Note: the PDK is modified. The flow below ran on ASAP7 with modified .lib files, in which the cells' delays, pin capacitances and power were randomly rescaled. The results are therefore not those of the original ASAP7. The other PDK files (.lef, .gds, wire RC) are unchanged.

**config.mk**
```make
export PLATFORM = asap7
export DESIGN_NAME = mem_fifo_ctrl
export DESIGN_NICKNAME = d
export VERILOG_FILES = /design/src/rtl/fifo_pkg.sv /design/src/rtl/mem_fifo_outbuf.sv /design/src/rtl/mem_fifo_ctrl.sv
export SDC_FILE = /design/constraint.sdc
export NUM_CORES = 1
export LEC_CHECK = 0
export BC_NLDM_LIB_FILES = /design/modified/asap7sc7p5t_AO_RVT_FF_nldm_211120.lib /design/modified/asap7sc7p5t_INVBUF_RVT_FF_nldm_220122.lib /design/modified/asap7sc7p5t_OA_RVT_FF_nldm_211120.lib /design/modified/asap7sc7p5t_SIMPLE_RVT_FF_nldm_211120.lib /design/modified/asap7sc7p5t_SEQ_RVT_FF_nldm_220123.lib
export BUFFER_PORTS_ARGS = -buffer_cell BUFx4_ASAP7_75t_R
export CAP_MARGIN = 20
export CORE_MARGIN = 1
export CORE_UTILIZATION = 25
export CORNER = BC
export CTS_CLUSTER_DIAMETER = 50
export DETAILED_ROUTE_END_ITERATION = 6
export PLACE_DENSITY = 0.45
export SYNTH_ARGS = -nofsm -noshare
export SYNTH_HDL_FRONTEND = slang
export SYNTH_SLANG_ARGS = --single-unit
export TNS_END_PERCENT = 50
```
**constraint.sdc**
```tcl
# times in ps, capacitances in fF
create_clock -name clk -period 440 [get_ports clk]
set_input_delay 22 -clock clk [delete_from_list [all_inputs] [get_ports clk]]
set_output_delay 22 -clock clk [all_outputs]
set_load 1 [all_outputs]
```
**src/rtl/fifo_pkg.sv**
```systemverilog
// Shared sizing helpers and constants for the memory-backed FIFO controller.
// Pointer and counter widths are derived here so every file agrees on them.
package fifo_pkg;

    localparam int OB_DEPTH = 2;

    typedef logic [1:0] ob_cnt_t;

    function automatic int ptr_bits(input int depth);
        return (depth > 1) ? $clog2(depth) : 1;
    endfunction

    function automatic int mem_cnt_bits(input int depth);
        return $clog2(depth + 1);
    endfunction

    // Total occupancy covers the memory, one in-flight read and the out buffer.
    function automatic int cnt_bits(input int depth);
        return $clog2(depth + OB_DEPTH + 1);
    endfunction

endpackage

```
**src/rtl/mem_fifo_outbuf.sv**
```systemverilog
// Two-entry FIFO that captures read data returning from the memory and
// presents the oldest captured word as the pop-side head.
module mem_fifo_outbuf
    import fifo_pkg::*;
#(
    parameter int WIDTH = 32
) (
    input  logic             clk,
    input  logic             reset,
    input  logic             cap_valid_in,
    input  logic [WIDTH-1:0] cap_data_in,
    input  logic             pop_ready_in,
    output logic             pop_valid_out,
    output logic [WIDTH-1:0] pop_data_out,
    output logic             pop_fire_out,
    output ob_cnt_t          cnt_out
);

    localparam ob_cnt_t OB_FULL = ob_cnt_t'(OB_DEPTH);

    logic [WIDTH-1:0] head_q;
    logic [WIDTH-1:0] tail_q;
    ob_cnt_t          cnt_q;

    assign pop_valid_out = (cnt_q != 2'd0);
    assign pop_fire_out  = pop_valid_out && pop_ready_in;
    assign pop_data_out  = head_q;
    assign cnt_out       = cnt_q;

    // A capture always lands behind whatever is still waiting, so a
    // simultaneous pop shifts the tail forward before the new word enters.
    always_ff @(posedge clk or negedge reset) begin
        if (!reset) begin
            head_q <= '0;
            tail_q <= '0;
            cnt_q  <= 2'd0;
        end else begin
            case ({cap_valid_in, pop_fire_out})
                2'b10: begin
                    if (cnt_q != OB_FULL) begin
                        if (cnt_q == 2'd0) begin
                            head_q <= cap_data_in;
                        end else begin
                            tail_q <= cap_data_in;
                        end
                        cnt_q <= cnt_q + 2'd1;
                    end
                end
                2'b01: begin
                    head_q <= tail_q;
                    cnt_q  <= cnt_q - 2'd1;
                end
                2'b11: begin
                    if (cnt_q == 2'd1) begin
                        head_q <= cap_data_in;
                    end else begin
                        head_q <= tail_q;
                        tail_q <= cap_data_in;
                    end
                end
                default: begin
                end
            endcase
        end
    end

endmodule

```
**src/rtl/mem_fifo_ctrl.sv**
```systemverilog
// Pointer and flow-control stage in front of a 1-cycle-latency memory,
// presenting the memory plus a 2-word out buffer as a valid/ready FIFO.
module mem_fifo_ctrl
    import fifo_pkg::*;
#(
    parameter int WIDTH_BYTES = 4,
    parameter int DEPTH       = 16,
    parameter int AFULL_LVL   = 12
) (
    input  logic                          clk,
    input  logic                          reset,
    input  logic                          push_valid_in,
    input  logic [WIDTH_BYTES*8-1:0]      push_data_in,
    output logic                          push_ready_out,
    output logic                          pop_valid_out,
    output logic [WIDTH_BYTES*8-1:0]      pop_data_out,
    input  logic                          pop_ready_in,
    output logic [$clog2(DEPTH+3)-1:0]    count_out,
    output logic                          almost_full_out,
    output logic [$clog2(DEPTH)-1:0]      mem_write_addr_out,
    output logic                          mem_write_out,
    output logic [WIDTH_BYTES*8-1:0]      mem_write_data_out,
    output logic [WIDTH_BYTES-1:0]        mem_write_mask_out,
    output logic [$clog2(DEPTH)-1:0]      mem_read_addr_out,
    output logic                          mem_read_out,
    input  logic [WIDTH_BYTES*8-1:0]      mem_read_data_in,
    input  logic                          debugen_in
);

    localparam int W     = WIDTH_BYTES * 8;
    localparam int PTR_W = ptr_bits(DEPTH);
    localparam int MC_W  = mem_cnt_bits(DEPTH);
    localparam int CNT_W = cnt_bits(DEPTH);

    typedef logic [PTR_W-1:0] ptr_t;
    typedef logic [MC_W-1:0]  mcnt_t;
    typedef logic [CNT_W-1:0] cnt_t;

    localparam mcnt_t MEM_FULL = mcnt_t'(DEPTH);
    localparam cnt_t  AFULL    = cnt_t'(AFULL_LVL);

    ptr_t    wr_ptr_q;
    ptr_t    rd_ptr_q;
    mcnt_t   mem_cnt_q;
    logic    inflight_q;
    cnt_t    total_q;
    cnt_t    total_next;
    logic    afull_q;
    logic    push_fire;
    logic    pop_fire;
    logic    read_issue;
    ob_cnt_t ob_cnt;
    logic [2:0] ob_occ;
    logic    debug_unused;

    // The trace enable is kept for pin compatibility with the memory wrapper.
    assign debug_unused = debugen_in;

    assign push_ready_out = (mem_cnt_q != MEM_FULL);
    assign push_fire      = push_valid_in && push_ready_out;

    // Only read when the word has a guaranteed slot in the out buffer,
    // counting the slot that a same-cycle pop frees up.
    assign ob_occ     = {1'b0, ob_cnt} + {2'b00, inflight_q};
    assign read_issue = (mem_cnt_q != '0) && (ob_occ < (3'(OB_DEPTH) + {2'b00, pop_fire}));

    assign mem_write_out      = push_fire;
    assign mem_write_addr_out = wr_ptr_q;
    assign mem_write_data_out = push_data_in;
    assign mem_write_mask_out = '1;
    assign mem_read_out       = read_issue;
    assign mem_read_addr_out  = rd_ptr_q;

    assign count_out       = total_q;
    assign almost_full_out = afull_q;

    always_comb begin
        total_next = total_q + cnt_t'(push_fire) - cnt_t'(pop_fire);
    end

    // Pointers wrap naturally because DEPTH is a power of two.
    always_ff @(posedge clk or negedge reset) begin
        if (!reset) begin
            wr_ptr_q   <= '0;
            rd_ptr_q   <= '0;
            mem_cnt_q  <= '0;
            inflight_q <= 1'b0;
            total_q    <= '0;
            afull_q    <= 1'b0;
        end else begin
            if (push_fire) begin
                wr_ptr_q <= wr_ptr_q + ptr_t'(1);
            end
            if (read_issue) begin
                rd_ptr_q <= rd_ptr_q + ptr_t'(1);
            end
            mem_cnt_q  <= mem_cnt_q + mcnt_t'(push_fire) - mcnt_t'(read_issue);
            inflight_q <= read_issue;
            total_q    <= total_next;
            afull_q    <= (total_next >= AFULL);
        end
    end

    mem_fifo_outbuf #(
        .WIDTH (W)
    ) u_outbuf (
        .clk           (clk),
        .reset         (reset),
        .cap_valid_in  (inflight_q),
        .cap_data_in   (mem_read_data_in),
        .pop_ready_in  (pop_ready_in),
        .pop_valid_out (pop_valid_out),
        .pop_data_out  (pop_data_out),
        .pop_fire_out  (pop_fire),
        .cnt_out       (ob_cnt)
    );

endmodule

```
**asap7_excerpts/config.mk**
```make
# Some lines of asap7/config.mk
# A value set with ?= is a default, which the design's own settings replace.
export DONT_USE_CELLS          = *x1p*_ASAP7* *xp*_ASAP7*
export DONT_USE_CELLS          += SDF* ICG*
export IO_PLACER_H             ?= M4
export IO_PLACER_V             ?= M5
export PLACE_DENSITY ?= 0.60
export MIN_ROUTING_LAYER       ?= M2
export MIN_CLK_ROUTING_LAYER   ?= M4
export MAX_ROUTING_LAYER       ?= M7
```
**asap7_excerpts/tech.lef**
```lef
# Some lines of asap7/lef/asap7_tech_1x_201209.lef
LAYER M1
  TYPE ROUTING ;
  DIRECTION VERTICAL ;
  PITCH 0.036 ;
  WIDTH 0.018 ;
END M1
LAYER M2
  TYPE ROUTING ;
  DIRECTION HORIZONTAL ;
  WIDTH 0.018 ;
  PITCH 0.045 0.036 ;
END M2
LAYER M3
  TYPE ROUTING ;
  DIRECTION VERTICAL ;
  PITCH 0.036 ;
  WIDTH 0.018 ;
END M3
LAYER M4
  TYPE ROUTING ;
  DIRECTION HORIZONTAL ;
  PITCH 0.048 ;
  WIDTH 0.024 ;
END M4
LAYER M5
  TYPE ROUTING ;
  DIRECTION VERTICAL ;
  PITCH 0.048 ;
  WIDTH 0.024 ;
END M5
LAYER M6
  TYPE ROUTING ;
  DIRECTION HORIZONTAL ;
  PITCH 0.064 ;
  WIDTH 0.032 ;
END M6
LAYER M7
  TYPE ROUTING ;
  DIRECTION VERTICAL ;
  PITCH 0.064 ;
  WIDTH 0.032 ;
  TYPE ROUTING ;
  DIRECTION VERTICAL ;
END M7
# Some lines of asap7/lef/asap7sc7p5t_28_R_1x_220121a.lef
SITE asap7sc7p5t
  CLASS CORE ;
  SIZE 0.054 BY 0.270 ;
END asap7sc7p5t
```
**asap7_excerpts/setRC.tcl**
```tcl
# Some lines of asap7/setRC.tcl
# Resistance in kohm and capacitance in fF, per um of wire. Final timing uses extracted values instead.
set_layer_rc -layer M2 -resistance 4.62311E-02 -capacitance 1.84542E-01
set_layer_rc -layer M3 -resistance 3.63251E-02 -capacitance 1.53955E-01
set_layer_rc -layer M4 -resistance 2.03083E-02 -capacitance 1.89434E-01
set_layer_rc -layer M5 -resistance 1.93005E-02 -capacitance 1.71593E-01
set_layer_rc -layer M6 -resistance 1.18619E-02 -capacitance 1.76146E-01
set_layer_rc -layer M7 -resistance 1.25311E-02 -capacitance 1.47030E-01
set_wire_rc -signal -resistance 3.23151E-02 -capacitance 1.73323E-01
set_wire_rc -clock -resistance 5.13971E-02 -capacitance 1.44549E-01
```
**asap7_excerpts/modified/cells.lib**
```liberty
/* Modified .lib (not the original ASAP7 values) */
/* An excerpt, not the whole library; the values are the modified ones that the flow read. It holds,
   for a selection of cell families, the type with the most total area after synthesis of run 1.
   Some cells of the worst setup path after layout of run 1 are included. Some of that path's arcs
   have their delay table, with only the index points near the path's slews and loads. Further
   tables are examples, with their first few index points only. All files have the units and
   conditions of the first. Everything else is left out. */
/* /design/modified/asap7sc7p5t_AO_RVT_FF_nldm_211120.lib (modified) */
library (asap7sc7p5t_AO_RVT_FF_nldm_211120) {
  delay_model : table_lookup;
  capacitive_load_unit (1,ff);
  leakage_power_unit : "1pW";
  time_unit : "1ps";
  voltage_unit : "1V";
  nom_voltage : 0.77;
  lu_table_template (delay_template_7x7_x1) {
    variable_1 : input_net_transition;
    variable_2 : total_output_net_capacitance;
  }
  power_lut_template (power_template_7x7_x1) {
    variable_1 : input_transition_time;
    variable_2 : total_output_net_capacitance;
  }
  cell (AO21x1_ASAP7_75t_R) {
    area : 0.08748;
    leakage_power () {
      value : 95.1375;
    }
    pin (Y) {
      direction : output;
      function : "(A1 * A2) + (B)";
      internal_power () {
        related_pin : "B";
        when : "(!A1 * !A2)";
        rise_power (power_template_7x7_x1) {
          index_1 ("5, 10, 20");
          index_2 ("0.72, 1.44, 2.88");
          values ( \
            "0.0635271, 0.0665157, 0.0691075", \
            "0.0604768, 0.062936, 0.0656186", \
            "0.0586908, 0.06092, 0.0637531" \
          );
        }
      }
    }
    pin (A1) {
      direction : input;
      capacitance : 0.75641;
    }
    pin (A2) {
      direction : input;
      capacitance : 0.773691;
    }
    pin (B) {
      direction : input;
      capacitance : 0.774045;
    }
  }
  cell (AO21x2_ASAP7_75t_R) {
    area : 0.10206;
    pin (Y) {
      direction : output;
      function : "(A1 * A2) + (B)";
      timing () {
        related_pin : "A1";
        timing_sense : positive_unate;
        timing_type : combinational;
        cell_rise (delay_template_7x7_x1) {
          index_1 ("5, 10, 20, 40");
          index_2 ("11.52, 23.04, 46.08");
          values ( \
            "24.1422, 36.5698, 61.2175", \
            "24.8917, 37.3106, 61.9597", \
            "26.291, 38.7062, 63.3474", \
            "28.5176, 40.9564, 65.6148" \
          );
        }
      }
    }
    pin (A1) {
      direction : input;
      capacitance : 0.755955;
    }
    pin (A2) {
      direction : input;
      capacitance : 0.775381;
    }
    pin (B) {
      direction : input;
      capacitance : 0.775689;
    }
  }
}
/* /design/modified/asap7sc7p5t_INVBUF_RVT_FF_nldm_220122.lib (modified) */
library (asap7sc7p5t_INVBUF_RVT_FF_nldm_211120) {
  lu_table_template (delay_template_7x7_x1) {
    variable_1 : input_net_transition;
    variable_2 : total_output_net_capacitance;
  }
  power_lut_template (power_template_7x7_x1) {
    variable_1 : input_transition_time;
    variable_2 : total_output_net_capacitance;
  }
  cell (BUFx2_ASAP7_75t_R) {
    area : 0.0729;
    leakage_power () {
      value : 180.915;
    }
    pin (Y) {
      direction : output;
      function : "A";
      timing () {
        related_pin : "A";
        timing_sense : positive_unate;
        timing_type : combinational;
        cell_rise (delay_template_7x7_x1) {
          index_1 ("5, 10");
          index_2 ("1.44, 2.88");
          values ( \
            "7.82813, 9.23894", \
            "8.76875, 10.176" \
          );
        }
      }
    }
    pin (A) {
      direction : input;
      capacitance : 0.542419;
    }
  }
  cell (INVx1_ASAP7_75t_R) {
    area : 0.04374;
    leakage_power () {
      value : 70.1248;
    }
    pin (Y) {
      direction : output;
      function : "!A";
      internal_power () {
        related_pin : "A";
        rise_power (power_template_7x7_x1) {
          index_1 ("5, 10, 20");
          index_2 ("0.72, 1.44");
          values ( \
            "0.104596, 0.107725", \
            "0.100708, 0.102591", \
            "0.102066, 0.102802" \
          );
        }
      }
    }
    pin (A) {
      direction : input;
      capacitance : 0.799948;
    }
  }
  cell (INVx2_ASAP7_75t_R) {
    area : 0.05832;
    pin (Y) {
      direction : output;
      function : "!A";
      timing () {
        related_pin : "A";
        timing_sense : negative_unate;
        timing_type : combinational;
        cell_rise (delay_template_7x7_x1) {
          index_1 ("20, 40");
          index_2 ("1.44, 2.88");
          values ( \
            "8.25895, 11.2629", \
            "10.978, 14.9511" \
          );
        }
      }
    }
    pin (A) {
      direction : input;
      capacitance : 1.54493;
    }
  }
}
/* /design/modified/asap7sc7p5t_OA_RVT_FF_nldm_211120.lib (modified) */
library (asap7sc7p5t_OA_RVT_FF_nldm_211120) {
  lu_table_template (delay_template_7x7_x1) {
    variable_1 : input_net_transition;
    variable_2 : total_output_net_capacitance;
  }
  cell (OA211x2_ASAP7_75t_R) {
    area : 0.11664;
    leakage_power () {
      value : 179.088;
    }
    pin (Y) {
      direction : output;
      function : "(A1 * B * C) + (A2 * B * C)";
      timing () {
        related_pin : "A2";
        timing_sense : positive_unate;
        timing_type : combinational;
        cell_fall (delay_template_7x7_x1) {
          index_1 ("40, 80, 160");
          index_2 ("1.44, 2.88, 5.76");
          values ( \
            "21.6107, 23.4623, 26.4942", \
            "27.25, 29.2151, 32.3981", \
            "35.4056, 37.5522, 40.9418" \
          );
        }
      }
    }
    pin (A1) {
      direction : input;
      capacitance : 0.573636;
    }
    pin (A2) {
      direction : input;
      capacitance : 0.604644;
    }
    pin (B) {
      direction : input;
      capacitance : 0.463238;
    }
    pin (C) {
      direction : input;
      capacitance : 0.474097;
    }
  }
}
/* /design/modified/asap7sc7p5t_SIMPLE_RVT_FF_nldm_211120.lib (modified) */
library (asap7sc7p5t_SIMPLE_RVT_FF_nldm_250407) {
  lu_table_template (delay_template_7x7) {
    variable_1 : input_net_transition;
    variable_2 : total_output_net_capacitance;
  }
  cell (AND3x1_ASAP7_75t_R) {
    area : 0.08748;
    cell_leakage_power : 105.106;
    leakage_power () {
      value : 105.106;
    }
    pin (Y) {
      direction : output;
      function : "(A * B * C)";
      timing () {
        related_pin : "A";
        timing_sense : positive_unate;
        timing_type : combinational;
        cell_rise (delay_template_7x7) {
          index_1 ("5, 10");
          index_2 ("0.72, 1.44, 2.88");
          values ( \
            "11.5448, 13.4211, 16.625", \
            "12.4651, 14.331, 17.53" \
          );
        }
      }
    }
    pin (A) {
      direction : input;
      capacitance : 0.581457;
    }
    pin (B) {
      direction : input;
      capacitance : 0.545078;
    }
    pin (C) {
      direction : input;
      capacitance : 0.574421;
    }
  }
  cell (FAx1_ASAP7_75t_R) {
    area : 0.20412;
    cell_leakage_power : 232.688;
    leakage_power () {
      value : 232.688;
    }
    pin (CON) {
      direction : output;
      function : "(!A * !B) + (!A * !CI) + (!B * !CI)";
      timing () {
        related_pin : "A";
        timing_sense : negative_unate;
        timing_type : combinational;
        cell_rise (delay_template_7x7) {
          index_1 ("5, 10");
          index_2 ("0.72, 1.44");
          values ( \
            "11.7987, 14.9738", \
            "12.9363, 16.1221" \
          );
        }
      }
    }
    pin (SN) {
      direction : output;
      function : "(A * B * !CI) + (A * !B * CI) + (!A * B * CI) + (!A * !B * !CI)";
    }
    pin (A) {
      direction : input;
      capacitance : 1.94112;
    }
    pin (B) {
      direction : input;
      capacitance : 2.12988;
    }
    pin (CI) {
      direction : input;
      capacitance : 1.56873;
    }
  }
  cell (NAND2x1_ASAP7_75t_R) {
    area : 0.08748;
    cell_leakage_power : 138.013;
    leakage_power () {
      value : 138.013;
    }
    pin (Y) {
      direction : output;
      function : "(!A) + (!B)";
    }
    pin (A) {
      direction : input;
      capacitance : 0.971082;
    }
    pin (B) {
      direction : input;
      capacitance : 0.972495;
    }
  }
  cell (NAND2x2_ASAP7_75t_R) {
    area : 0.1458;
    pin (Y) {
      direction : output;
      function : "(!A) + (!B)";
      timing () {
        related_pin : "B";
        timing_sense : negative_unate;
        timing_type : combinational;
        cell_fall (delay_template_7x7) {
          index_1 ("80, 160");
          index_2 ("11.52, 23.04, 46.08");
          values ( \
            "30.4793, 45.7753, 69.4535", \
            "38.0938, 58.4495, 89.182" \
          );
        }
      }
    }
    pin (A) {
      direction : input;
      capacitance : 1.88918;
    }
    pin (B) {
      direction : input;
      capacitance : 1.99958;
    }
  }
  cell (NOR2x1_ASAP7_75t_R) {
    area : 0.08748;
    cell_leakage_power : 109.636;
    leakage_power () {
      value : 109.636;
    }
    pin (Y) {
      direction : output;
      function : "(!A * !B)";
      timing () {
        related_pin : "A";
        timing_sense : negative_unate;
        timing_type : combinational;
        cell_rise (delay_template_7x7) {
          index_1 ("5, 10, 20");
          index_2 ("0.72, 1.44, 2.88");
          values ( \
            "4.73646, 6.05516, 8.63438", \
            "5.58723, 6.94802, 9.54015", \
            "6.68329, 8.30574, 11.186" \
          );
        }
      }
    }
    pin (A) {
      direction : input;
      capacitance : 1.02407;
    }
    pin (B) {
      direction : input;
      capacitance : 1.03794;
    }
  }
  cell (OR2x2_ASAP7_75t_R) {
    area : 0.08748;
    cell_leakage_power : 155.927;
    leakage_power () {
      value : 155.927;
    }
    pin (Y) {
      direction : output;
      function : "(A) + (B)";
      timing () {
        related_pin : "A";
        timing_sense : positive_unate;
        timing_type : combinational;
        cell_rise (delay_template_7x7) {
          index_1 ("5, 10, 20");
          index_2 ("1.44, 2.88");
          values ( \
            "8.28455, 9.65062", \
            "9.18975, 10.5523", \
            "10.8958, 12.2583" \
          );
        }
      }
    }
    pin (A) {
      direction : input;
      capacitance : 0.528189;
    }
    pin (B) {
      direction : input;
      capacitance : 0.526279;
    }
  }
  cell (TIEHIx1_ASAP7_75t_R) {
    area : 0.04374;
    cell_leakage_power : 1.02917;
    leakage_power () {
      value : 1.02917;
    }
    pin (H) {
      direction : output;
      function : "1";
    }
  }
  cell (XNOR2x2_ASAP7_75t_R) {
    area : 0.16038;
    cell_leakage_power : 293.293;
    leakage_power () {
      value : 293.293;
    }
    pin (Y) {
      direction : output;
      function : "(A * B) + (!A * !B)";
      timing () {
        related_pin : "A";
        timing_sense : non_unate;
        timing_type : combinational;
        cell_rise (delay_template_7x7) {
          index_1 ("5, 10, 20");
          index_2 ("1.44, 2.88, 5.76");
          values ( \
            "13.8927, 15.4118, 18.1392", \
            "14.6668, 16.1895, 18.9142", \
            "16.0216, 17.5425, 20.2742" \
          );
        }
      }
    }
    pin (A) {
      direction : input;
      capacitance : 1.11471;
    }
    pin (B) {
      direction : input;
      capacitance : 1.04477;
    }
  }
}
/* /design/modified/asap7sc7p5t_SEQ_RVT_FF_nldm_220123.lib (modified) */
library (asap7sc7p5t_SEQ_RVT_FF_nldm_220123) {
  lu_table_template (delay_template_7x7) {
    variable_1 : input_net_transition;
    variable_2 : total_output_net_capacitance;
  }
  power_lut_template (passive_power_template_7x1) {
    variable_1 : input_transition_time;
  }
  cell (DFFASRHQNx1_ASAP7_75t_R) {
    area : 0.37908;
    leakage_power () {
      value : 265.033;
    }
    pin (QN) {
      direction : output;
      function : "IQN";
      timing () {
        related_pin : "CLK";
        timing_sense : non_unate;
        timing_type : rising_edge;
        cell_fall (delay_template_7x7) {
          index_1 ("5, 10, 20");
          index_2 ("2.88, 5.76, 11.52");
          values ( \
            "30.8594, 37.2173, 47.471", \
            "31.8744, 38.2304, 48.4837", \
            "33.7254, 40.0818, 50.3333" \
          );
        }
      }
    }
    pin (CLK) {
      direction : input;
      capacitance : 0.518247;
      internal_power () {
        when : "(!D * !RESETN * !SETN * !QN)";
        rise_power (passive_power_template_7x1) {
          index_1 ("5, 10");
          values ( \
            "0.304395, 0.299991" \
          );
        }
      }
    }
    pin (D) {
      direction : input;
      capacitance : 0.642132;
    }
    pin (RESETN) {
      direction : input;
      capacitance : 0.826996;
    }
    pin (SETN) {
      direction : input;
      capacitance : 1.19939;
    }
    ff (IQN,IQNN) {
      clear : "!SETN";
      clocked_on : "CLK";
      next_state : "!D";
      preset : "!RESETN";
    }
  }
}
```
The following results are with the modified .lib, not the original.
# Word-level counts from Yosys, hierarchy flattened
# Cells that the tools add are included.
[word_totals]
reg_bits = 86
input_bits = 69
elab_cells = 53
[op_classes]
n_addsub = 10
magnitude_cmp = 2
eq_ne = 10
n_mux = 10
reduce_logical = 12
[ops]
columns = ["cell", "count"]
rows = [
  ["$mux 32", 6],
  ["$pmux 32 s3", 1],
  ["$pmux 32 s2", 1],
  ["$add 5x1->5", 2],
  ["$sub 5x1->5", 2],
  ["$add 4x1->4 const B", 2],
  ["$ne 2x2->1 const B", 3],
  ["$reduce_bool 2->1", 3],
  ["$ge 5x4->1 const B", 1],
  ["$ne 5x5->1 const B", 1],
  ["$reduce_bool 5->1", 1],
  ["$eq 2x1->1 const B", 2],
  ["$eq 2x2->1 const B", 2],
  ["$ne 2x1->1 const B", 2],
  ["$pmux 2 s2", 1],
  ["$reduce_and 4->1", 1],
  ["$add 2x1->3", 1],
  ["$add 2x1->3 const A", 1],
  ["$logic_and 1x1->1", 3],
  ["$lt 3x3->1", 1],
  ["$reduce_and 3->1", 1],
  ["$reduce_bool 3->1", 1],
  ["$add 2x1->2 const B", 1],
  ["$logic_not 2->1", 1],
  ["3 further kinds", 3],
]

# Longest topological paths before layout
# Gate-level depths: netlist of run 1.
[logic_depth]
ltp_word = 6
mapped_depth = 11
mapped_depth_nobuf = 10

# Cells and area by module
# A second synthesis of run 1 with hierarchy kept.
[hier_totals]
cells_unflattened = 488
hier_area_um2 = 70.932
[by_module_without_submodules]
columns = ["mod", "n_inst", "cells_per_inst", "area_per_inst_um2", "seq_area_each_um2"]
rows = [
  ["mem_fifo_outbuf", 1, 352, 52.590, 25.019],
  ["mem_fifo_ctrl", 1, 136, 18.342, 7.582],
]

# Least setup slack after synthesis of run 1
# OpenSTA, ideal clock, no wires.
[synth_path]
path_kind = "reg-to-reg"
startpoint = "register mem_cnt_q[2]"
endpoint = "register afull_q, in the netlist almost_full_out"
setup_time_ps = 9.6
t_arrival_ps = 183.0
required_ps = 430.4
path_slack_ps = 247.4
stages_incl_launch_ff = 11
period_less_slack_ps = 192.6
cell_sequence = "DFFASRHQNx1 -> AND4x2 -> AO21x2 -> XNOR2x2 -> OR2x2 -> FAx1 -> INVx1 -> AND3x1 -> AO21x1 -> XNOR2x2 -> AO21x1"
[synth_between]
elab_chain_len = 5
[synth_lines]
columns = ["item", "line_no", "rtl"]
rows = [
  ["start, declared", "mem_fifo_ctrl.sv:44", "mcnt_t mem_cnt_q;"],
  ["start signal, assigned", "mem_fifo_ctrl.sv:97", "mem_cnt_q <= mem_cnt_q + mcnt_t'(push_fire) - mcnt_t'(read_issue);"],
  ["$ne 5x5->1", "mem_fifo_ctrl.sv:59", "assign push_ready_out = (mem_cnt_q != MEM_FULL);"],
  ["$logic_and 1x1->1", "mem_fifo_ctrl.sv:60", "assign push_fire = push_valid_in && push_ready_out;"],
  ["$add 5x1->5", "mem_fifo_ctrl.sv:78", "total_next = total_q + cnt_t'(push_fire) - cnt_t'(pop_fire);"],
  ["$sub 5x1->5", "mem_fifo_ctrl.sv:78", ""],
  ["named net total_next[3]", "mem_fifo_ctrl.sv:47", "cnt_t total_next;"],
  ["$ge 5x4->1", "mem_fifo_ctrl.sv:100", "afull_q <= (total_next >= AFULL);"],
  ["end signal, assigned", "mem_fifo_ctrl.sv:100", ""],
  ["end, declared", "mem_fifo_ctrl.sv:48", "logic afull_q;"],
]
# The timed path passes the listed nets, and every way through them passes these cells.
# A chain may end at the register's enable or synchronous reset.

# Worst setup path in the final report of run 1
[layout_path]
startpoint = "register u_outbuf.cnt_q[0], in the netlist u_outbuf.cnt_out[0]"
endpoint = "register u_outbuf.head_q[28], in the netlist u_outbuf.pop_data_out[28]"
[layout_between]
elab_chain_len = 5
[layout_lines]
columns = ["item", "line_no", "rtl"]
rows = [
  ["start, declared", "mem_fifo_outbuf.sv:23", "ob_cnt_t cnt_q;"],
  ["start signal, assigned", "mem_fifo_outbuf.sv:46", "cnt_q <= cnt_q + 2'd1;"],
  ["start signal, assigned", "mem_fifo_outbuf.sv:51", "cnt_q <= cnt_q - 2'd1;"],
  ["$reduce_bool 2->1", "mem_fifo_outbuf.sv:25", "assign pop_valid_out = (cnt_q != 2'd0);"],
  ["$logic_and 1x1->1", "mem_fifo_outbuf.sv:26", "assign pop_fire_out = pop_valid_out && pop_ready_in;"],
  ["$eq 2x2->1 / $eq 2x1->1 (equally long branches)", "mem_fifo_outbuf.sv:38", "case ({cap_valid_in, pop_fire_out})"],
  ["$ne 2x1->1 (no line) / $reduce_bool 3->1 (equally long branches)", "--", ""],
  ["$reduce_and 3->1 (no line)", "--", ""],
  ["end signal, assigned", "mem_fifo_outbuf.sv:42", "head_q <= cap_data_in;"],
  ["end signal, assigned", "mem_fifo_outbuf.sv:50", "head_q <= tail_q;"],
  ["end signal, assigned", "mem_fifo_outbuf.sv:55", "head_q <= cap_data_in;"],
  ["end, declared", "mem_fifo_outbuf.sv:21", "logic [WIDTH-1:0] head_q;"],
]
# Parallel ways exist; a longest one is shown, timed or not.

# The excerpt's cells in the synthesized netlist of run 1
[synth_cell_usage]
columns = ["cell", "count", "area_um2"]
rows = [
  ["DFFASRHQNx1", 86, 32.601],
  ["AO21x1", 72, 6.299],
  ["INVx1", 89, 3.893],
  ["OA211x2", 33, 3.849],
  ["BUFx2", 48, 3.499],
  ["NOR2x1", 31, 2.712],
  ["XNOR2x2", 16, 2.566],
  ["AND3x1", 6, 0.525],
  ["NAND2x1", 6, 0.525],
  ["NAND2x2", 3, 0.437],
  ["FAx1", 2, 0.408],
  ["OR2x2", 3, 0.262],
  ["AO21x2", 2, 0.204],
  ["INVx2", 2, 0.117],
  ["TIEHIx1", 1, 0.044],
  ["types not in the excerpt (19)", 72, 8.048],
  ["all cells", 472, 65.989],
]

# Worst setup path after layout of run 1, arc by arc
# With extracted wires. A load is pins plus wire; the timer also models wire resistance, so a delay can differ from the table's value at that load.
[layout_launch]
path_kind = "reg-to-reg"
launch_clk_at_ps = 27.9
[layout_path_arcs]
columns = ["cell", "arc", "edges", "input_wire_delay_ps", "input_slew_ps", "fanout", "output_load_fF", "arc_delay_ps"]
rows = [
  ["DFFASRHQNx1", "CLK to QN", "rise to fall", 0.0, 13.5, 6, 7.41, 41.2],
  ["INVx2", "A to Y", "fall to rise", 1.0, 34.0, 3, 2.10, 11.8],
  ["AO21x2", "A1 to Y", "rise to rise", 0.1, 14.4, 33, 36.30, 47.2],
  ["NAND2x2", "B to Y", "rise to fall", 8.7, 101.7, 32, 27.79, 49.8],
  ["OA211x2", "A2 to Y", "fall to fall", 16.6, 97.7, 1, 1.70, 29.4],
  ["AOI21x1", "B to Y", "fall to rise", 0.2, 9.2, 1, 0.98, 7.7],
]
[layout_capture]
t_arrival_ps = 241.6
required_ps = 459.5
path_slack_ps = 217.9

The following results are with the modified .lib, not the original.
==> impl_metrics.toml, run 1 <==
[grt]
grt_max_degree = 87
grt_overflow = 0
grt_util_m4 = 0.0212
grt_pass1_vias = 4323
gr-usage-m3 = 0.0980
grtUsagem2 = 0.113
grtUsageTotal = 0.0508
grt_pass1_wl_um = 2190
gr-max-usage-layer = "M2"

[clock_tree]
cts_max_level = 3
cts-root-buf = "BUFx4"
cts_tree = "done"
clock-sinks = 86
insertion_delay_ps = 30
postCtsSetupRepairBufs = 0
cts_buffers = 9
clk_path_buf_depth = 2
clk_pin_slew_ps = 14
cts-hold-fix-buffers = 0
cts_resized = 0

[detailed_routing]
postRouteAntennaNets = 0
finalWirelength_um = 1380
drc_errors = 0
wl_m2_um = 559
drt_iter0_drc = 114
wl_m4_um = 108
avgViaCountPerCell = 6.11
drtPass1Iterations = 3
route.m3.wl_um = 656
avgRoutedWirePerCell_um = 1.93
dr_total_vias = 4377

[timing]
setup_viol = 0
slew_violations = 0
totalNegativeSetupSlack_ps = 0
fin_crit_sh = 0.505
clock_skew_ps = 2.60
final_hold_viol_count = 0
rsz0062_at_grt = "false"
relSlewSlack = 0.496
tightest_slew_ps = 161
min_period_ps = 222
max_freq_ghz = 4.50

[worst_setup_path]
critPathArrivalTime_ps = 242
r2r-end = "u_outbuf.pop_data_out[28]$_DFFE_PN0P_"
critical_path_class = "flip-flop to flip-flop"
r2r_slack_ps = 218
cp_max_fo = 33
crit_path_end_kind = "flip-flop"
startpoint_type = "flip-flop"
rr_worst_depth = 5
crit_required_ps = 459
r2r_start = "u_outbuf.cnt_out[0]$_DFFE_PN0P_"

[finish]
drive_gt1_frac = 0.293
layout_commonest_cell = "BUFx4"
syn_to_final_growth_pct = 19.5
num_antenna_cells = 0
layout_common_cells = "BUFx4, TIEHIx1, INVx1"
fin_nets = 664
fin_util = 0.306

[job]
max-cap-violations = 0

[placed_design]
io_buffers = 85
dpl.hpwl_um = 883
gp_congestion = 0.511

[floorplanning]
ios = 155
core_area_sq_um = 258
initial_core_util = 0.256
rows = 59
die_y_um = 18.2
dieArea_sq_um = 333
die_w_um = 18.2

[logic_synthesis]
syn_area_per_cell_sq_um = 0.140
synth.distinct_cells = 34
synth_seq_cells = 86
netlist_instances = 472
syn_area_sq_um = 66.0
seq_area_frac_synth = 0.494
yosysWarnings = 1

[power_and_ir_drop]
ir_worst_vdd_mv = 3.71
power_per_cell_area_nw_per_um2 = 19600
power_uw = 1540
leakagePower_uw = 0.0601

[hold_path]
hp-start = "mem_read_data_in[24]"
min_delay_worst_endpoint = "u_outbuf.tail_q[24]$_DFFE_PN0P_"
hp-class = "primary input to flip-flop"
hold_depth = 2

[outcome]
status = "finished clean"
## cells by family after synthesis
| kind of cell | after synthesis | synth area share |
|---|---|---|
| other | 1 | 0.000663 |
| XOR/XNOR | 19 | 0.0466 |
| AO/OA/AOI/OAI | 146 | 0.225 |
| flip-flops | 86 | 0.494 |
| buffers and inverters | 156 | 0.139 |
| adder cells (fa/ha/maj) | 2 | 0.00619 |
| AND/OR/NAND/NOR | 62 | 0.0886 |
## Yosys cell counts
cell type,n,area (sq um)
AND4x1,1,0.102
NAND2x2,3,0.437
OAI21x1,1,0.117
BUFx4,1,0.102
AND3x1,6,0.525
FAx1,2,0.408
AOI21x1,30,3.50
OR4x1,2,0.204
XNOR2x1,1,0.175
INVx4,1,0.0875
AND2x2,5,0.437
DFFASRHQNx1,86,32.6
BUFx2,48,3.50
NAND3x1,2,0.321
BUFx6f,1,0.146
INVx1,89,3.89
OA211x2,33,3.85
TIEHIx1,1,0.0437
NOR2x1,31,2.71
OR5x1,1,0.117
NAND2x1,6,0.525
BUFx4f,3,0.350
AND4x2,1,0.117
AOI211x1,1,0.175
OA21x2,7,0.714
AO21x2,2,0.204
XOR2x2,1,0.160
BUFx3,11,0.962
AO21x1,72,6.30
INVx2,2,0.117
XOR2x1,1,0.175
OR3x1,1,0.0875
XNOR2x2,16,2.57
OR2x2,3,0.262
## metrics by stage
step	instances	area (sq um)	setup slack (ps)	hold slack, ps
after global placement	700	76.9	226	27.2
after detailed placement	700	76.9	222	27.4
final	716	78.8	218	5.28
after global routing	716	78.8	208	3.05
after floorplan	561	69.9	247	10.8
after CTS	716	78.8	220	4.30
## per-layer routing
metal,vias up,part of all wire
M3,197,0.47
M7,-,0
M6,0,0
M5,10,0.042
M2,2456,0.40
M4,107,0.078
M1,1607,-
## flip-flops by register name, summed over array words and instances (netlist names)
register / cells
almost_full_out: 1
count_out: 5
inflight_q: 1
mem_cnt_q: 5
mem_read_addr_out: 4
mem_write_addr_out: 4
u_outbuf.cnt_out: 2
u_outbuf.pop_data_out: 32
u_outbuf.tail_q: 32
## area by class of cell
type / count / area (sq um)
well taps: 118 / 3.44
inverters: 92 / 4.10
clock inverters: 3 / 0.248
tie cells: 90 / 3.94
repair buffers: 85 / 8.68
flip-flops and latches: 86 / 32.6
clock buffers: 13 / 1.66
multi-input cells: 229 / 24.2
fillers: 1214 / 179
## worst max-delay path: stages, from the launching register on
cell and delay (ps):
DFFASRHQNx1 41, INVx2 12, AO21x2 47, NAND2x2 50
OA211x2 29, AOI21x1 8
## where the power goes
part | leakage (uW) | internal, uW | switching, uW | total [uW]
clock | 0.00321 | 70.0 | 110 | 180
sequential | 0.0142 | 490 | 135 | 624
combinational | 0.0427 | 304 | 434 | 738
## worst max path at each step
stage | from | to | slack, ps | depth (start not counted)
CTS | u_outbuf.cnt_out[0]$_DFFE_PN0P_ | u_outbuf.pop_data_out[21]$_DFFE_PN0P_ | 220 | 5
detailed placement | u_outbuf.cnt_out[0]$_DFFE_PN0P_ | u_outbuf.pop_data_out[27]$_DFFE_PN0P_ | 222 | 5
floorplan | mem_cnt_q[2]$_DFF_PN0_ | almost_full_out$_DFF_PN0_ | 247 | 10
finish | u_outbuf.cnt_out[0]$_DFFE_PN0P_ | u_outbuf.pop_data_out[28]$_DFFE_PN0P_ | 218 | 5
global route | u_outbuf.cnt_out[0]$_DFFE_PN0P_ | u_outbuf.pop_data_out[28]$_DFFE_PN0P_ | 208 | 5
global placement | u_outbuf.cnt_out[0]$_DFFE_PN0P_ | u_outbuf.pop_data_out[28]$_DFFE_PN0P_ | 226 | 5
Power figures use the tool's default switching activity.
==> run 2, diff against run 1 <==
--- a/config.mk
+++ b/config.mk
@@ -13,7 +13,7 @@
 export CORNER = BC
 export CTS_CLUSTER_DIAMETER = 50
 export DETAILED_ROUTE_END_ITERATION = 6
-export PLACE_DENSITY = 0.45
+export PLACE_DENSITY = 0.47
 export SYNTH_ARGS = -nofsm -noshare
 export SYNTH_HDL_FRONTEND = slang
 export SYNTH_SLANG_ARGS = --single-unit
==> constraint.sdc (replaced) <==
# times in ps, capacitances in fF
create_clock -name clk -period 200 [get_ports clk]
set_input_delay 10 -clock clk [delete_from_list [all_inputs] [get_ports clk]]
set_output_delay 10 -clock clk [all_outputs]
set_load 1 [all_outputs]
The following results are with the modified .lib, not the original.
==> impl_metrics.toml, run 2 (same netlist as run 1, synthesis figures left out) <==
[timing]
clock_skew_ps = 3.22
slew_violations = 0
max_freq_ghz = 5.26
rsz0062_at_grt = "false"
tightest_slew_ps = 142
min_period_ps = 190
setup_viol = 0
final_hold_viol_count = 0
totalNegativeSetupSlack_ps = 0
relSlewSlack = 0.558
fin_crit_sh = 0.950
final.setup.worst_slack_ps = 9.91

[clock_tree]
cts_resized = 0
cts-hold-fix-buffers = 42
clock-sinks = 86
clk_path_buf_depth = 2
cts_max_level = 3
clk_pin_slew_ps = 16
cts_tree = "done"
insertion_delay_ps = 30
cts-root-buf = "BUFx4"
cts_buffers = 9
postCtsSetupRepairBufs = 0

[finish]
fin_nets = 726
num_antenna_cells = 0
fin_util = 0.328
layout_commonest_cell = "BUFx4"
fill_cells = 1265
syn_to_final_growth_pct = 28.3
seq_area_sq_um = 32.6
drive_gt1_frac = 0.359
layout_common_cells = "BUFx4, TIEHIx1, INVx1"
multi_input_area_sq_um = 24.2
finalNonFillerCells = 778

[worst_setup_path]
cp_max_fo = 4
crit_required_ps = 221
crit_slowest_cell = "DFFASRHQNx1"
critPathArrivalTime_ps = 211
critical_path_buf_inv_count = 1
startpoint_type = "flip-flop"
path_cells = "AND4x2 > AO21x2 > XNOR2x2 > OR2x2 > FAx1 > INVx1 > AND3x1 > AO21x1 > XNOR2x2 > AO21x1"
crit_path_end_kind = "flip-flop"
cpPeakStageDelay_ps = 34
crit_family = "simple AND/OR/NAND/NOR gates"
critical_path_class = "flip-flop to flip-flop"

[detailed_routing]
wl_m2_um = 577
postRouteAntennaNets = 0
drt_iter0_drc = 84
wl_m4_um = 98
avgViaCountPerCell = 6.00
finalWirelength_um = 1410
drc_errors = 0
avgRoutedWirePerCell_um = 1.81
dr_total_vias = 4670
drtPass1Iterations = 3
route.m3.wl_um = 677

[placed_design]
gp_congestion = 0.531
dpl.hpwl_um = 942
dp.cells = 714
pre_cts_slack_ps = 11.6
io_buffers = 85

[grt]
grtUsageTotal = 0.0524
grt_overflow = 0
grt_pass1_wl_um = 2260
grt_max_degree = 87
grt_pass1_vias = 4501

[power_and_ir_drop]
ir_worst_vdd_mv = 9.11
power_per_cell_area_nw_per_um2 = 42400
leakagePower_uw = 0.0689

[hold_path]
hp-class = "primary input to flip-flop"

[floorplanning]
die_w_um = 18.2
die_y_um = 18.2
dieArea_sq_um = 333
initial_core_util = 0.256
core_area_sq_um = 258
ios = 155
rows = 59

[outcome]
status = "finished clean"

[job]
max-cap-violations = 0
-- run 2: cell count changes in the layout (fill, tap and decap cells not counted) --
cell / previous run / this run
BUFx2: 1 / 49
BUFx24: 1 / 4
BUFx3: 0 / 13
BUFx4f: 2 / 1
BUFx6f: 0 / 1
INVx2: 2 / 3
INVx3: 1 / 0
INVx4: 3 / 1
-- run 2: worst paths after layout --
check | slack, ps | end | start | cells after the start
worst max-delay path | 10 | almost_full_out$_DFF_PN0_ | mem_cnt_q[0]$_DFF_PN0_ | 10
worst min-delay path | 0.7 | u_outbuf.tail_q[30]$_DFFE_PN0P_ | mem_read_data_in[30] | 3
worst max register to register | 10 | almost_full_out$_DFF_PN0_ | mem_cnt_q[0]$_DFF_PN0_ | 10
worst min register to register | 27 | u_outbuf.pop_data_out[17]$_DFFE_PN0P_ | u_outbuf.pop_data_out[17]$_DFFE_PN0P_ | 1
max in group asynchronous | 157 | u_outbuf.pop_data_out[17]$_DFFE_PN0P_ | reset | 2
min in group asynchronous | 1 | mem_read_addr_out[3]$_DFFE_PN0P_ | reset | 2
-- run 2: layout make-up --
type                       count  area share
clock inverter                 1    0.000689
tie                           90      0.0465
sequential                    86       0.385
tap                          118      0.0407
multi-input combinational    229       0.286
timing repair buffer         147       0.159
clock buffer                  15      0.0338
inverter                      92      0.0484
-- run 2: worst register-to-register path, stage delays in order, from the launching register on --
cell and delay [ps]:
DFFASRHQNx1 34, AND4x2 23, AO21x2 16, XNOR2x2 18, OR2x2 10, FAx1 20
INVx1 12, AND3x1 10, AO21x1 13, XNOR2x2 14, AO21x1 10
-- run 2: routing by layer --
layer  GRT usage  up-vias  share of wire
M1             -     1733              -
M2         0.119     2597           0.41
M3         0.102      224           0.48
M4        0.0180      112          0.069
M5        0.0181        4          0.041
M6      0.000368        0              0
M7             0        -              0
-- run 2: power by group --
group / internal, uW / leakage [uW] / total [uW] / switching, uW
Combinational: 719 / 0.0491 / 1720 / 1000
Sequential: 1080 / 0.0142 / 1340 / 264
Clock: 284 / 0.00557 / 523 / 239
-- run 2: per-stage QoR --
step / hold slack (ps) / power, uW / area [sq um]
floorplan: -1.16 / 2650 / 69.9
detailed placement: 20.0 / 3090 / 78.2
global placement: 20.0 / 3060 / 78.2
global route: 0.0283 / 3750 / 84.6
finish: 0.669 / 3590 / 84.6
CTS: 0.0467 / 3630 / 84.2
==> run 3, diff against run 2 <==
--- a/config.mk
+++ b/config.mk
@@ -14,6 +14,7 @@
 export CTS_CLUSTER_DIAMETER = 50
 export DETAILED_ROUTE_END_ITERATION = 6
 export PLACE_DENSITY = 0.47
+export RECOVER_POWER = 100
 export SYNTH_ARGS = -nofsm -noshare
 export SYNTH_HDL_FRONTEND = slang
 export SYNTH_SLANG_ARGS = --single-unit
The following results are with the modified .lib, not the original.
==> impl_metrics.toml, run 3 (same netlist as run 1, synthesis figures left out) <==
[detailed_routing]
route.m3.wl_um = 676
drt_iter0_drc = 92
drc_errors = 0
dr_total_vias = 4663
postRouteAntennaNets = 0
avgViaCountPerCell = 5.99
finalWirelength_um = 1410
drtPass1Iterations = 3
wl_m2_um = 583
wl_m4_um = 94
avgRoutedWirePerCell_um = 1.82

[timing]
relSlewSlack = 0.331
setup_viol = 0
totalNegativeSetupSlack_ps = 0
max_freq_ghz = 5.23
min_period_ps = 191
final_hold_viol_count = 0
fin_crit_sh = 0.956
rsz0062_at_grt = "false"
tightest_slew_ps = 214
slew_violations = 0
clock_skew_ps = 3.44

[worst_setup_path]
critical_path_class = "flip-flop to flip-flop"
path_depth = 10
critical_path_buf_inv_count = 1
crit_path_end_kind = "flip-flop"
path_cells = "AND4x2 > AO21x1 > XNOR2x2 > OR2x2 > FAx1 > INVx1 > AND3x1 > AO21x1 > XNOR2x2 > AO21x1"
crit_family = "simple AND/OR/NAND/NOR gates"
critPathArrivalTime_ps = 212
crit_slowest_cell = "DFFASRHQNx1"
crit_required_ps = 221
cpPeakStageDelay_ps = 34
cp_max_fo = 4
startpoint_type = "flip-flop"
cp_common_cell = "AO21x1"
rr_worst_depth = 10

[clock_tree]
clk_pin_slew_ps = 16
cts_max_level = 3
postCtsSetupRepairBufs = 0
cts_tree = "done"
cts_resized = 0
clock-sinks = 86
cts_buffers = 9
cts-root-buf = "BUFx4"
cts-hold-fix-buffers = 42
clk_path_buf_depth = 2
insertion_delay_ps = 30

[floorplanning]
core_area_sq_um = 258
die_y_um = 18.2
rows = 59
ios = 155
die_w_um = 18.2
initial_core_util = 0.256
dieArea_sq_um = 333

[placed_design]
io_buffers = 85
gp_congestion = 0.531
dpl.hpwl_um = 942
dp.cells = 714
place_area_sq_um = 78.2

[power_and_ir_drop]
power_per_cell_area_nw_per_um2 = 42400
power_uw = 3590
ir_worst_vdd_mv = 9.09
p_int_uw = 2080
swShare = 0.420
p_sw_uw = 1510
leakagePower_uw = 0.0685
comb_power_share = 0.480
clkPwrFrac = 0.146
p_seq_frac = 0.374

[grt]
grt_overflow = 0
grt_pass1_wl_um = 2260
grtUsageTotal = 0.0524
grt_max_degree = 87
grt_pass1_vias = 4501

[hold_path]
hp-class = "primary input to flip-flop"
hold_depth = 3

[outcome]
status = "finished clean"

[finish]
syn_to_final_growth_pct = 28.0
layout_common_cells = "BUFx4, INVx1, TIEHIx1"
fin_nets = 726
fin_util = 0.327
fill_cells = 1263
drive_gt1_frac = 0.356
layout_commonest_cell = "BUFx4"
finalNonFillerCells = 778
fin_area_sq_um = 84.5
num_antenna_cells = 0

[job]
max-cap-violations = 0
## run 3: layout make-up
type	instances	area, sq um	share of cell area
sequential	86	32.6	0.386
multi-input combinational	229	24.2	0.286
timing repair buffer	147	13.4	0.158
inverter	92	4.05	0.0480
tie	90	3.94	0.0466
tap	118	3.44	0.0407
clock buffer	15	2.86	0.0338
clock inverter	1	0.0583	0.000690
## run 3: power groups by stage
stage / Clock, uW / Sequential, uW / Combinational, uW
2_1_floorplan: 0 / 1330 / 1310
3_3_place_gp: 0 / 1350 / 1710
3_5_place_dp: 0 / 1360 / 1730
4_1_cts: 536 / 1350 / 1750
5_1_grt: 554 / 1370 / 1830
6_report: 523 / 1340 / 1720
## run 3: metal layers
metal  up-vias  global-route usage
M7           -                   0
M3         207               0.102
M1        1733                   -
M4         114              0.0180
M2        2605               0.119
M6           0            0.000368
M5           4              0.0181
## run 3: worst register-to-register path, stage delays in order (launching register included)
cell         delay (ps)
DFFASRHQNx1          34
AND4x2               23
AO21x1               16
XNOR2x2              19
OR2x2                10
FAx1                 20
INVx1                12
AND3x1               10
AO21x1               13
XNOR2x2              14
AO21x1               10
## run 3: stage by stage
| stage | setup WS, ps | hold WS, ps |
|---|---|---|
| 2_1_floorplan | 7.35 | -1.16 |
| 5_1_grt | 2.58 | 0.0283 |
| 3_3_place_gp | 14.2 | 20.0 |
| 6_report | 8.85 | 0.623 |
| 4_1_cts | 10.7 | 0.0467 |
| 3_5_place_dp | 11.6 | 20.0 |
## run 3: final timing paths
path | start | to | slack [ps]
setup / recovery | mem_cnt_q[0]$_DFF_PN0_ | almost_full_out$_DFF_PN0_ | 9
hold / removal | mem_read_data_in[30] | u_outbuf.tail_q[30]$_DFFE_PN0P_ | 0.6
setup reg to reg | mem_cnt_q[0]$_DFF_PN0_ | almost_full_out$_DFF_PN0_ | 9
hold reg to reg | u_outbuf.pop_data_out[17]$_DFFE_PN0P_ | u_outbuf.pop_data_out[17]$_DFFE_PN0P_ | 27
max in group asynchronous | reset | u_outbuf.pop_data_out[17]$_DFFE_PN0P_ | 126
min in group asynchronous | reset | mem_read_addr_out[3]$_DFFE_PN0P_ | 25
